### src/rtl/plab4_net_router_output_ctrl_pkg.sv
// -----------------------------------------------------------------------------
// plab4_net_router_output_ctrl_pkg
//   Shared definitions for the ring-router output controller:
//   - route codes produced by the greedy route-compute stage
//   - output-controller FSM state encodings
//   - small mod-3 helpers for the three-input round-robin pointer
// -----------------------------------------------------------------------------
package plab4_net_router_output_ctrl_pkg;

    // Route codes (shared with the route-compute stage)
    localparam logic [1:0] ROUTE_PREV = 2'b00;
    localparam logic [1:0] ROUTE_NEXT = 2'b01;
    localparam logic [1:0] ROUTE_TERM = 2'b10;
    localparam logic [1:0] ROUTE_NONE = 2'b11;  // never matches any output

    // Output controller FSM states
    localparam logic FSM_IDLE = 1'b0;
    localparam logic FSM_HOLD = 1'b1;

    // Input index increment, wrapping 2 -> 0. A stray 3 maps back to 0.
    function automatic logic [1:0] inc_mod3(input logic [1:0] x);
        return (x >= 2'd2) ? 2'd0 : x + 2'd1;
    endfunction

    // One-hot encode an input index (index 3 has no input -> zero).
    function automatic logic [2:0] onehot3(input logic [1:0] x);
        logic [2:0] r;
        case (x)
            2'd0:    r = 3'b001;
            2'd1:    r = 3'b010;
            2'd2:    r = 3'b100;
            default: r = 3'b000;
        endcase
        return r;
    endfunction

endpackage

### src/rtl/plab4_net_router_output_ctrl_round_robin_arb3.sv
// -----------------------------------------------------------------------------
// plab4_net_router_output_ctrl_round_robin_arb3
//   Purely combinational 3-way round-robin arbiter. Search starts at prio_ptr
//   and proceeds prio_ptr+1, prio_ptr+2 (mod 3); first requester wins.
//
// Ports:
//   req        in  3  request per input
//   prio_ptr   in  2  highest-priority input index (0..2)
//   grant      out 3  one-hot winner (zero when no request)
//   grant_idx  out 2  winner index (0 when no request)
//   grant_val  out 1  any request present
// -----------------------------------------------------------------------------
module plab4_net_router_output_ctrl_round_robin_arb3
    import plab4_net_router_output_ctrl_pkg::*;
(
    input  logic [2:0] req,
    input  logic [1:0] prio_ptr,
    output logic [2:0] grant,
    output logic [1:0] grant_idx,
    output logic       grant_val
);

    always_comb begin
        logic [1:0] cand;
        cand      = (prio_ptr == 2'd3) ? 2'd0 : prio_ptr;
        grant_val = 1'b0;
        grant_idx = 2'd0;
        for (int k = 0; k < 3; k++) begin
            if (!grant_val && req[cand]) begin
                grant_val = 1'b1;
                grant_idx = cand;
            end
            cand = inc_mod3(cand);
        end
        grant = grant_val ? onehot3(grant_idx) : 3'b000;
    end

endmodule

### src/rtl/plab4_net_router_output_ctrl.sv
// -----------------------------------------------------------------------------
// plab4_net_router_output_ctrl
//   Output-port controller for one output of a one-way ring router. Arbitrates
//   among prev/next/term inputs whose route code targets this output, drives
//   the crossbar select and the val/rdy handshake downstream. Grants are
//   round-robin and held (HOLD state) until the downstream handshake completes.
//
// Ports:
//   clk       in  1  clock
//   reset     in  1  synchronous active-high reset
//   domain    in  1  security label only; no effect on logic
//   in_val    in  3  per-input valid (0=prev, 1=next, 2=term)
//   in_route  in  6  per-input route code, bits [2i+1:2i] for input i
//   out_rdy   in  1  downstream ready
//   out_val   out 1  downstream valid
//   xbar_sel  out 2  crossbar select = granted input index
//   grants    out 3  one-hot transfer strobe per input (zero if no transfer)
// -----------------------------------------------------------------------------
module plab4_net_router_output_ctrl
    import plab4_net_router_output_ctrl_pkg::*;
#(
    parameter logic [1:0] p_output_port = ROUTE_NEXT,
    parameter int         p_num_inputs  = 3
)(
    input  logic                      clk,
    input  logic                      reset,
    input  logic                      domain,
    input  logic [p_num_inputs-1:0]   in_val,
    input  logic [2*p_num_inputs-1:0] in_route,
    input  logic                      out_rdy,
    output logic                      out_val,
    output logic [1:0]                xbar_sel,
    output logic [p_num_inputs-1:0]   grants
);

    // Label-only input; keep it connected so the port is not flagged dangling.
    logic unused_domain;
    assign unused_domain = domain;

    // Per-input request for this output
    logic [2:0] req;
    for (genvar i = 0; i < 3; i++) begin : g_req
        assign req[i] = in_val[i] && (in_route[2*i +: 2] == p_output_port);
    end

    // State
    logic       fsm,        fsm_next;
    logic [1:0] prio_ptr,   prio_ptr_next;
    logic [1:0] locked_sel, locked_sel_next;

    // Round-robin winner for the IDLE state
    logic [2:0] arb_grant;
    logic [1:0] arb_idx;
    logic       arb_val;

    plab4_net_router_output_ctrl_round_robin_arb3 u_arb (
        .req       (req),
        .prio_ptr  (prio_ptr),
        .grant     (arb_grant),
        .grant_idx (arb_idx),
        .grant_val (arb_val)
    );

    logic locked_req;
    assign locked_req = req[locked_sel];

    always_comb begin
        out_val         = 1'b0;
        xbar_sel        = 2'd0;
        grants          = '0;
        fsm_next        = fsm;
        prio_ptr_next   = prio_ptr;
        locked_sel_next = locked_sel;

        // Outputs are forced quiet during reset; state is cleared in always_ff.
        if (!reset) begin
            if (fsm == FSM_IDLE) begin
                if (arb_val) begin
                    out_val  = 1'b1;
                    xbar_sel = arb_idx;
                    if (out_rdy) begin
                        grants        = arb_grant;
                        prio_ptr_next = inc_mod3(arb_idx);
                    end else begin
                        // Downstream stalled: lock this winner until it drains
                        locked_sel_next = arb_idx;
                        fsm_next        = FSM_HOLD;
                    end
                end
            end else begin
                // HOLD: the locked input owns the output regardless of others
                out_val  = locked_req;
                xbar_sel = locked_sel;
                if (!locked_req) begin
                    // Upstream withdrew valid: abandon the lock, no transfer,
                    // pointer left where it was.
                    fsm_next = FSM_IDLE;
                end else if (out_rdy) begin
                    grants        = onehot3(locked_sel);
                    prio_ptr_next = inc_mod3(locked_sel);
                    fsm_next      = FSM_IDLE;
                end
            end
        end
    end

    always_ff @(posedge clk) begin
        if (reset) begin
            fsm        <= FSM_IDLE;
            prio_ptr   <= 2'd0;
            locked_sel <= 2'd0;
        end else begin
            fsm        <= fsm_next;
            prio_ptr   <= prio_ptr_next;
            locked_sel <= locked_sel_next;
        end
    end

endmodule

### config.mk
export PLATFORM = asap7
export DESIGN_NAME = plab4_net_router_output_ctrl
export DESIGN_NICKNAME = d
export VERILOG_FILES = /design/src/rtl/plab4_net_router_output_ctrl_pkg.sv /design/src/rtl/plab4_net_router_output_ctrl_round_robin_arb3.sv /design/src/rtl/plab4_net_router_output_ctrl.sv
export SDC_FILE = /design/constraint.sdc
export NUM_CORES = 1
export LEC_CHECK = 0
export ABC_CLOCK_PERIOD_IN_PS = 340
export BUFFER_PORTS_ARGS = -buffer_cell BUFx2_ASAP7_75t_R
export CAP_MARGIN = 40
export CORE_MARGIN = 1.5
export CORE_UTILIZATION = 45
export CORNER = TC
export DETAILED_ROUTE_END_ITERATION = 7
export HOLD_SLACK_MARGIN = 3.0
export PLACE_DENSITY = 0.74
export SLEW_MARGIN = 15
export SYNTH_ARGS = -nofsm -noshare
export SYNTH_HDL_FRONTEND = slang
export SYNTH_HIERARCHICAL = 1
export SYNTH_MINIMUM_KEEP_SIZE = 0
export SYNTH_SLANG_ARGS = --single-unit
### constraint.sdc
# times in ps, capacitances in fF
create_clock -name clk -period 340 [get_ports clk]
set_input_delay 85 -clock clk [delete_from_list [all_inputs] [get_ports clk]]
set_output_delay 85 -clock clk [all_outputs]
set_load 0.5 [all_outputs]
==> results by stage, run 1 <==
Worst setup path:
- The signal on the critical path passes through BUFx12f -> INVx5 -> AND3x4 -> OR3x1 -> AND2x4 -> AO32x1 -> AND3x1 -> BUFx3.
- The critical-path maximum fanout is 5.
- The kind of capture point of the worst setup path is an output port.
- The largest stage delay on the critical path is 37 ps.
- STA puts the critical path data required time at approximately 260 ps.
- The critical path arrival is between 200 and 300 ps.
- The slowest stage cell on the critical path is OR3x1_ASAP7_75t_R.
- STA classifies the critical path startpoint as an input port.
- The critical path in this run is classified as in -> out.

Die:
- Once the floorplan was initialized, standard cells occupied 49.4% of the core.
- For this design the top-level I/O count stands at 19.
- The area of the placeable core is approximately 15 um2.
- The die is 7.10 um wide.
- The die area is roughly 50 um2.
- The die is 7.10 um tall.
- The cell row count is 14.

Detailed routing:
- The detailed router finished its first iteration with 12 violations.
- The post-route antenna net violation count is 0.
- In the routed design, unresolved DRC markers number 0.
- Dividing the detail-routed wire length by the instance count gives approximately 1.6 um.
- After detailed routing, the total wire length is between 200 and 250 um.
- The count of TritonRoute iterations in the first routing pass is 2.
- The vias per cell is a little over 6.
- The detailed router placed approximately 760 vias in this run.

Layout:
- Compared with the post-synthesis result, the final layout area differs by 57.0%.
- The number of nets in the finished design is approximately 110.
- In the layout the commonest cells are BUFx3_ASAP7_75t_R (18), BUFx2_ASAP7_75t_R (8), AND3x1_ASAP7_75t_R (7), INVx2_ASAP7_75t_R (6), OA21x2_ASAP7_75t_R (5).
- 0 antenna diodes ended up in the layout.
- The fraction of layout instances using a drive strength above 1 is approximately 64%.
- With fillers left out, the area of the finished cells amounts to 11.9 um2.
- The library cell used most frequently in the layout, excluding fill and tap cells, is BUFx3_ASAP7_75t_R.

Clock tree:
- The longest clock path from root to sink contains 2 buffers.
- The clock-pin transition on the worst setup and hold timing paths is approximately 14 ps.
- CTS saw 5 sinks.
- TritonCTS created 3 clock buffers.
- The root buffer cell is BUFx2_ASAP7_75t_R.
- Clock latency on the worst-skew pair, taken at its later pin, is 37 ps.
- In this run the number of H-tree levels came out at 1.
- TritonCTS built the clock tree.
- Buffers inserted to repair hold after CTS numbered 0.

Power:
- Power comes to roughly 0.065 mW.
- The leakage power is between 10 and 15 nW.
- The power per cell area is 5470 nW/um2.
- The largest voltage drop on the vdd net is around 1.5 mV.

STA:
- Dividing the final minimum period by the clock period gives 101%.
- At the pin with the least slew margin, the transition time is roughly 90 ps.
- The count of final max-slew check failures is 0.
- Headroom to the max-slew limit came out at 72.1%.
- Subtracting the final worst setup slack from the clock period gives around 340 ps.
- The count of final hold-check violations was 0.
- The number of setup violations in the final report is 3.
- Setup repair after global routing could not meet its margin everywhere.
- Setup slack on the critical path of the routed design comes to -4.04 ps.
- For this run, the top clock speed supported by timing is ~2900 MHz.
- Clock skew on the completed layout was measured at between 2 and 2.5 ps.

Synthesis:
- The cell count after synthesis came out at slightly below 70.
- Summing the sequential cell areas from Yosys gives just under 20% of the chip area.
- In this run the cell area of the synthesized design comes to 7.57 um2.
- In this run, distinct cell masters in the synthesized netlist total 26.
- The synthesized area divided by synthesized cell count is about 0.11 um2.
- The leading area contributor after synthesis is DFFHQNx1_ASAP7_75t_R.
- The warning count from the yosys run is 33.
- The fraction of synthesized cell area taken by the top area cell type is 19.3%.
- After synthesis the netlist holds a flip-flop and latch count of 5.
- Sorting the synthesized cells by area gives the leading types as DFFHQNx1_ASAP7_75t_R (19%), AND3x1_ASAP7_75t_R (10%), AOI211x1_ASAP7_75t_R (6.9%), OA21x2_ASAP7_75t_R (6.7%), OA211x2_ASAP7_75t_R (6.2%).
- Synthesis produced a netlist with a net count of roughly 80.

Placed design:
- At the end of routability-driven placement, the weighted congestion stood at around 0.48.
- The number of buffer cells added on primary ports is 17.
- Summing all placed instances gives a cell area of roughly 10 um2.
- The HPWL after detailed placement is between 100 and 150 um.
- Timing analysis after detailed placement gives a worst setup slack of -26.8 ps.

Global routing:
- Global routing consumed, over all layers together, under 10% of the routing resources.
- For this run, global-route usage on M4 was measured as approximately 4.2%.
- The via count of the first global-routing pass is 721.
- The M2 track demand over resource is 9.36%.
- The most used routing layer is M3.
- The first global-routing pass estimated 316 um of wire.
- Global routing used a little under a tenth of the available M3 tracks.
- For this run the aggregate overflow at the end of global routing stands at 0.
- The largest net degree at the start of global routing is 9.

Status:
- The run finished, with violations left.
- The final reports fail on negative setup slack.

Min path:
- The type of the most critical hold path is in -> reg.

Flow run:
- The number of max-cap violations is 0.
worst max-delay path: cells and delay by family:
kind            cells  cell delay [ps]
simple gates        4              105
compound gates      1               32
buf+inv             3               36
cells in the mapped netlist, drive strengths merged:
cell type and count:
AND2 4, AOI221 1, OR3 1, AOI21 1, AND4 2, OAI21 1, OA21 5, NOR2 3
AO21 3, AO32 4, NAND2 2, INV 14, AO22 1, AOI211 3, AND3 10, AOI22 1
DFFHQN 5, BUF 3, OA211 4
sequential cells by signal, indices dropped and copies added (netlist names):
signal / cells
locked_sel: 2
prio_ptr: 2
fsm: 1
power by group:
part / internal [mW] / switching (mW)
Sequential: 0.0193 / 0.00208
Clock: 0.0118 / 0.00793
Combinational: 0.0137 / 0.0101
path summary, 6_finish.rpt:
check	start	to	slack (ps)	cells after the start
worst min-delay path	reset	prio_ptr[1]	62	2
worst max-delay path	in_route[3]	grants[0]	-4	8
worst min register to register	prio_ptr[1]	prio_ptr[1]	66	1
worst max register to register	prio_ptr[0]	prio_ptr[1]	66	10
routing by layer:
| layer | vias to the layer above | wire [um] |
|---|---|---|
| M3 | 54 | 91 |
| M4 | 13 | 30 |
| M7 | - | 0 |
| M5 | 0 | 12 |
| M2 | 389 | 68 |
| M6 | 0 | 0 |
| M1 | 302 | - |
layout make-up:
cell class	count	area, um2
fill	74	3.43
timing repair buffer	28	2.92
clock buffer	4	0.292
sequential	5	1.47
tap	28	0.816
inverter	14	0.875
multi-input combinational	46	5.51
stage by stage:
| stage | instances | utilization [%] | setup TNS (ps) | hold slack, ps |
|---|---|---|---|---|
| 5_1_grt | 125 | 77.6 | -25.8 | 61.3 |
| 3_5_place_dp | 118 | 65.5 | -120 | 60.9 |
| 6_report | 125 | 77.6 | -6.97 | 61.7 |
| 4_1_cts | 123 | 75.4 | -7.43 | 61.0 |
| 2_1_floorplan | 68 | - | 0 | 55.8 |
| 3_3_place_gp | 118 | 65.5 | -108 | 58.3 |
what timing repair did:
| item | CTS | global route |
|---|---|---|
| endpoints found under the setup margin | 6 | 6 |
| pin swaps | 9 | 2 |
| endpoints found under the hold margin | 0 | 0 |
| setup buffers | 1 | 2 |
| resized for setup | 36 | 8 |
kinds of logic after synthesis:
logic type             count (synthesis)  share of synthesized area (%)
AND/OR/NAND/NOR                       22                           28.3
flip-flops                             5                           19.3
buffers and inverters                 17                           13.1
AO/OA/AOI/OAI                         24                           39.3
Note: power is estimated with default switching activity, not from simulation.
==> run 2: changes to the inputs <==
--- a/config.mk
+++ b/config.mk
@@ -5,15 +5,15 @@
 export SDC_FILE = /design/constraint.sdc
 export NUM_CORES = 1
 export LEC_CHECK = 0
-export ABC_CLOCK_PERIOD_IN_PS = 340
-export BUFFER_PORTS_ARGS = -buffer_cell BUFx2_ASAP7_75t_R
+export ABC_CLOCK_PERIOD_IN_PS = 300
 export CAP_MARGIN = 40
-export CORE_MARGIN = 1.5
-export CORE_UTILIZATION = 45
+export CORE_AREA = 1.5 1.5 5.6 5.8
 export CORNER = TC
 export DETAILED_ROUTE_END_ITERATION = 7
+export DIE_AREA = 0 0 7.1 7.3
+export DONT_BUFFER_PORTS = 1
 export HOLD_SLACK_MARGIN = 3.0
-export PLACE_DENSITY = 0.74
+export PLACE_DENSITY = 0.65
 export SLEW_MARGIN = 15
 export SYNTH_ARGS = -nofsm -noshare
 export SYNTH_HDL_FRONTEND = slang
==> constraint.sdc (replaced) <==
# times in ps, capacitances in fF
create_clock -name clk -period 300 [get_ports clk]
set_input_delay 75 -clock clk [delete_from_list [all_inputs] [get_ports clk]]
set_output_delay 75 -clock clk [all_outputs]
set_load 0.5 [all_outputs]
==> run 2 against run 1 <==
Compared with the run above: clock skew fell by 0.72 ps; sequential share of layout area rose by 2.8 points; count of clock-buffer cells in the layout did not move; sequential power rose by 11%; clock power rose by 11%; flip-flop and latch count did not move; register-to-register slack got worse by 39 ps; die area rose by 2.8%; largest power group is now sequential cells; critical path depth fell by 2; the flow now finishes without violations; cell count fell by 14%.
==> results by stage, run 2 (synthesized netlist as in run 1, its figures left out) <==
Status:
- The flow ran to the end, and the final reports show no timing, DRC or antenna violations.

Placed design:
- The last weighted congestion value of the routability-driven placer is slightly below 0.5.
- Buffers placed on the I/O ports in this run total 0.
- Including well taps, the total number of placed cells is 100.
- The post-DP HPWL is approximately 130 um.
- The total placed instance area is approximately 9 um2.

Clock tree:
- TritonCTS built the clock tree.
- Counting the buffers created by CTS gives 3.
- The count of H-tree levels built during CTS is 1.
- The clock passes through at most 2 buffers.
- The sink count of the clock tree is 5.
- The root buffer cell is BUFx2_ASAP7_75t_R.
- The clock reaches the later pin of the worst-skew pair after about 36 ps.
- The clock-pin transition on the worst setup and hold timing paths is 13 ps.

Layout:
- In the layout the commonest cells are BUFx3_ASAP7_75t_R (9), AND3x1_ASAP7_75t_R (7), INVx2_ASAP7_75t_R (6), INVx1_ASAP7_75t_R (5), OA21x2_ASAP7_75t_R (5).
- In the final layout, the registers with the most flip-flops are locked_sel (2), prio_ptr (2), fsm (1).
- The number of nets in the finished design is 92.
- The fraction of layout instances using a drive strength above 1 is between 50% and 60%.
- Compared with the post-synthesis result, the final layout area differs by 27.7%.
- The most common cell after layout, fill and taps aside is BUFx3_ASAP7_75t_R.
- Summing all non-filler instances in the final layout gives an area of between 9 and 10 um2.
- The final cell count without fillers is 108.
- The antenna diode count is 0.

STA:
- Setup repair after global routing could not meet its margin everywhere.
- Setup violations remaining at the end of the flow were counted as 0.
- At the pin with the least slew margin, the transition time is 53.5 ps.
- The count of final max-slew check failures was 0.
- Headroom to the max-slew limit came out at a little over four fifths.
- For the final database, setup skew stands at 1.39 ps.
- Based on the critical path, the design can be clocked at up to 3350 MHz.
- The count of final hold-check violations is 0.
- Dividing the final minimum period by the clock period gives between 90 and 100%.
- The time the worst path needs with I/O delays and setup is 298 ps.

Flow run:
- The number of max-cap violations is 0.

Global routing:
- The largest net degree at the start of global routing is 9.
- The via count of the first global-routing pass came to just over 600.
- The first global-routing pass estimated approximately 250 um of wire.
- Global routing finished with a remaining overflow of 0.
- The global router's overall resource usage is just under 4%.

Worst setup path:
- The type of the worst setup path is reg -> out.
- Data on the critical path is required at its endpoint by 225 ps.
- The largest stage delay on the critical path is approximately 57 ps.
- Data arrives at the worst endpoint at around 220 ps.
- Traced cell by cell, the critical path runs through INVx2 -> INVx3 -> AO22x2 -> OA21x2 -> AO32x1 -> AND3x1.
- In this run the worst path has a maximum fanout of 4.
- The kind of capture point of the worst setup path is an output port.
- The critical path startpoint category is a register.
- The slowest stage cell on the critical path is DFFHQNx1_ASAP7_75t_R.

Power:
- The power per cell area is 6690 nW/um2.
- The largest voltage drop on the vdd net is approximately 1.8 mV.
- Summed over all cells, the static leakage comes to 9.04 nW.

Detailed routing:
- The initial detailed-routing violation count is 20.
- Wires add up to around 160 um.
- The vias per cell is just under 6.
- The average routed wire per standard cell is 1.48 um.
- Summing over every cut layer, the via total after detailed routing is 628.
- The count of TritonRoute iterations in the first routing pass is 2.
- The post-route antenna net violation count is 0.
- The number of remaining DRC errors is 0.

Die:
- The initial utilization of the core area, before any placement, comes to a little under half.
- The count of pins on the block boundary is 19.
- The area of the placeable core is ~16 um2.
- Row generation in the floorplan step produced 15 rows.
- The die covers between 50 and 60 um2.
- The floorplan step set the die height to 7.30 um.
- The die width is around 7 um.

Min path:
- The type of the most critical hold path is in -> reg.
## run 2: cell types whose count changed in the layout (fill, tap and decap cells not counted), moves of 2 or more
cell,before,now
INVx5_ASAP7_75t_R,2,0
BUFx12f_ASAP7_75t_R,2,0
BUFx6f_ASAP7_75t_R,2,0
BUFx4f_ASAP7_75t_R,2,0
BUFx2_ASAP7_75t_R,8,4
BUFx3_ASAP7_75t_R,18,9
## run 2: path summary, 6_finish.rpt
| kind | cells after the start | start | slack (ps) | to |
|---|---|---|---|---|
| worst max-delay path | 6 | prio_ptr[0] | 2 | grants[2] |
| worst min-delay path | 1 | reset | 32 | prio_ptr[1] |
| worst max register to register | 10 | prio_ptr[0] | 27 | prio_ptr[1] |
| worst min register to register | 1 | prio_ptr[0] | 61 | prio_ptr[0] |
## run 2: critical path, delay by kind of cell, from the launching register on
family	cells	cell delay [ps]
and+or+nand+nor	1	17
AOI/OAI and AO/OA	3	83
buffers and inverters	2	29
DFF	1	57
## run 2: layout make-up
| class | instances | area [um2] |
|---|---|---|
| Fill cell | 105 | 6.74 |
| Timing Repair Buffer | 9 | 0.787 |
| Clock buffer | 4 | 0.292 |
| Multi-Input combinational cell | 46 | 5.45 |
| Sequential cell | 5 | 1.47 |
| Tap cell | 30 | 0.875 |
| Inverter | 14 | 0.787 |
## run 2: power breakdown
part | switching [mW] | internal (mW)
clock | 0.00860 | 0.0133
sequential | 0.00181 | 0.0219
combinational | 0.00922 | 0.00977
## run 2: metrics by stage
step	power (mW)	hold WS (ps)	setup TNS, ps	utilization (%)	setup slack, ps
6_report	0.0646	31.5	0	58.9	1.82
5_1_grt	0.0667	29.3	-14.3	58.9	-7.70
4_1_cts	0.0639	31.4	0	57.2	0.141
3_5_place_dp	0.0415	58.2	0	54.1	1.03
3_3_place_gp	0.0414	58.1	0	54.1	0.933
2_1_floorplan	0.0395	55.8	0	-	3.28
## run 2: metal layers
metal | wire length, um | global-route usage (%) | vias to the layer above
M1 | - | - | 264
M2 | 60 | 7.02 | 321
M3 | 69 | 7.44 | 32
M4 | 18 | 2.68 | 11
M5 | 12 | 2.29 | 0
M6 | 0 | 0 | 0
M7 | 0 | 0 | -
## run 2: timing repair
action	in CTS	in global routing
pin swaps	1	6
hold buffers	0	0
setup endpoints to repair	4	5
setup buffers	2	2
resized for setup	2	2
==> run 3: changes to the inputs <==
==> constraint.sdc (replaced) <==
# times in ps, capacitances in fF
create_clock -name clk -period 300 [get_ports clk]
set_input_delay 60 -clock clk [delete_from_list [all_inputs] [get_ports clk]]
set_output_delay 60 -clock clk [all_outputs]
set_load 0.5 [all_outputs]
==> run 3 against run 2 <==
Compared with the run above: clock power down 2%; combinational power decreased by 12%; fmax is 1.7% higher; final area down 8.4%; power is 4.3% lower; non-clock buffer count fell by 5; worst hold slack worse by 15 ps; critical path type unchanged; flip-flop and latch count unchanged; critical path depth unchanged.
==> results by stage, run 3 (synthesized netlist as in run 1, its figures left out) <==
Power:
- The power per cell area is ~7000 nW/um2.
- Net switching is a little over 30% of the power.
- IR analysis of the VDD net gives a maximum drop of about 1.3 mV.
- The total net switching power is 0.0187 mW.
- Cell internal power was estimated by the tool at approximately 0.043 mW.
- Summed over all cells, the static leakage comes to slightly below 8 nW.
- The fraction of power consumed by the clock network is 34.8%.
- Sequential cells account for 38.2% of the total power.
- Combinational logic is responsible for between 20 and 30% of the overall power.

Detailed routing:
- The count of TritonRoute iterations in the first routing pass is 4.
- For this block, the routed nets add up to 153 um of wire.
- After detailed routing, the number of remaining DRC violations is 0.
- The detailed router placed roughly 640 vias in this run.
- Dividing the detail-routed wire length by the instance count gives 1.49 um.
- The post-route antenna net violation count is 0.
- The vias per cell is roughly 6.2.
- The initial detailed-routing violation count is 14.

Placed design:
- At the end of routability-driven placement, the weighted congestion stood at ~0.5.
- Summed over all nets, the half-perimeter wirelength after detailed placement is 128 um.
- During placement, the flow inserted port buffers numbering 0.
- Before CTS, the worst setup slack after placement is 7.88 ps.

Clock tree:
- The count of H-tree levels built during CTS is 1.
- The latest clock arrival within the worst-skew pair is approximately 36 ps.
- The tree is rooted in a BUFx2_ASAP7_75t_R.
- Counting every sink on the clock net gives 5.
- Clock-pin slew was measured on the worst setup and hold paths at between 10 and 15 ps.
- TritonCTS built the clock tree.
- The longest clock path from root to sink contains 2 buffers.
- Buffers inserted during clock tree synthesis total 3.

STA:
- The count of final max-slew check failures came to 0.
- The clock arrives with between 1 and 1.5 ps of skew.
- The final setup TNS is 0 ps.
- The routed design could run at a clock period as short as around 290 ps.
- Setup repair after global routing left no endpoint under its margin.
- Derived from the worst setup path, the maximum achievable clock frequency is between 3000 and 4000 MHz.
- Setup violations remaining at the end of the flow were counted as 0.
- The count of final hold-check violations is 0.
- In this run the tightest slew margin relative to its limit is around three quarters.
- The final critical-path share of the clock period is a little over nine tenths.
- The slack of the critical path is ~6.8 ps.
- At the pin with the least slew margin, the transition time is ~84 ps.

Worst setup path:
- Of all nets on the critical path, the largest fanout is 5.
- STA classifies the critical path startpoint as a register.
- The slowest stage of the critical path is the DFFHQNx1_ASAP7_75t_R cell.
- The data required time of the worst path is approximately 240 ps.
- The buffers plus inverters on the worst setup path is 2.
- The type of the worst setup path is reg -> out.
- The largest stage delay on the critical path is 58 ps.
- Data on the critical path arrives at its endpoint at roughly 230 ps.
- Among cell families on the critical path, the largest total delay comes from compound AO/OA/AOI/OAI gates.
- The setup slack on the worst flop-to-flop path is 40 ps.
- The worst setup path is captured at an output port.
- The signal on the critical path passes through INVx2 -> INVx3 -> AO22x2 -> OA21x2 -> AO32x1 -> AND3x1.

Global routing:
- The global-route wire length before repair is ~250 um.
- The global router's overall resource usage is 3.89%.
- Entering global routing, the biggest net connects 9 pins.
- The via count of the first global-routing pass is about 570.
- The total overflow left after global routing is 0.

Layout:
- The largest registers in the layout are locked_sel (2), prio_ptr (2), fsm (1).
- Fill cells in the final layout number between 90 and 100.
- In the final layout, the multi-input gates occupy 5.15 um2.
- The post-synthesis to final-layout area growth is 17.0%.
- The antenna diode count is 0.
- Leaving out fill and tap cells, the most frequent cells in the layout are INVx1_ASAP7_75t_R (7), AND3x1_ASAP7_75t_R (7), INVx2_ASAP7_75t_R (6), OA21x2_ASAP7_75t_R (5), DFFHQNx1_ASAP7_75t_R (5).
- The register area is 1.46 um2.
- The post-route netlist has between 40% and 50% of its cells at a drive strength greater than 1.
- The final layout contains between 80 and 90 nets.

Die:
- The floorplan has 15 rows.
- The count of pins on the block boundary is 19.
- The die area is 51.8 um2.
- In this run the vertical extent of the chip is about 7.3 um.
- The die width is around 7.1 um.
- For this configuration, the core starts out at a cell density of 46.1%.
- The area of the placeable core is about 16 um2.

Status:
- The flow ran to the end, and the final reports show no timing, DRC or antenna violations.

Min path:
- The type of the most critical hold path is in -> reg.

Flow run:
- The number of max-cap violations is 0.
-- run 3: cell count changes in the layout (fill, tap and decap cells not counted), sizes merged --
cell,previous run,this run
BUF,13,8
-- run 3: power groups by stage --
stage	clock network [mW]	logic [mW]	registers (mW)
floorplan	0	0.0150	0.0238
global placement	0	0.0159	0.0240
detailed placement	0	0.0160	0.0240
CTS	0.0219	0.0163	0.0235
global route	0.0228	0.0176	0.0237
finish	0.0215	0.0167	0.0236
-- run 3: metal layers --
| layer | global-route usage (%) | wire (um) | vias to the layer above |
|---|---|---|---|
| M1 | - | - | 254 |
| M2 | 8.25 | 58 | 321 |
| M3 | 5.99 | 58 | 50 |
| M4 | 2.11 | 20 | 12 |
| M5 | 3.05 | 15 | 0 |
| M6 | 0 | 0 | 0 |
| M7 | 0 | 0 | - |
-- run 3: layout make-up --
| type | instances | share of cell area, % |
|---|---|---|
| timing repair buffer | 4 | 3.95 |
| sequential | 5 | 16.5 |
| clock buffer | 4 | 3.29 |
| tap | 30 | 9.88 |
| inverter | 14 | 8.24 |
| multi-input combinational | 46 | 58.2 |
-- run 3: repair_timing --
action	CTS	global route
endpoints found under the setup margin	2	1
hold endpoints to repair	0	0
setup buffers	1	1
gates resized for setup	0	2
hold buffers	0	0
-- run 3: final timing paths --
kind / endpoint / cells past startpoint / startpoint
hold / removal: prio_ptr[0] / 1 / reset
hold reg to reg: prio_ptr[0] / 1 / prio_ptr[0]
setup reg to reg: prio_ptr[1] / 9 / prio_ptr[0]
setup / recovery: grants[2] / 6 / prio_ptr[0]
-- run 3: per-stage QoR --
stage | total power [mW] | util, % | cell area, um2 | hold WS, ps | instances
2_1_floorplan | 0.0387 | - | 7.60 | 55.7 | 68
3_3_place_gp | 0.0400 | 50.9 | 8.35 | 56.2 | 97
3_5_place_dp | 0.0400 | 50.9 | 8.35 | 56.3 | 97
4_1_cts | 0.0617 | 53.2 | 8.73 | 16.4 | 102
5_1_grt | 0.0641 | 54.0 | 8.85 | 15.6 | 103
6_report | 0.0619 | 54.0 | 8.85 | 17.0 | 103
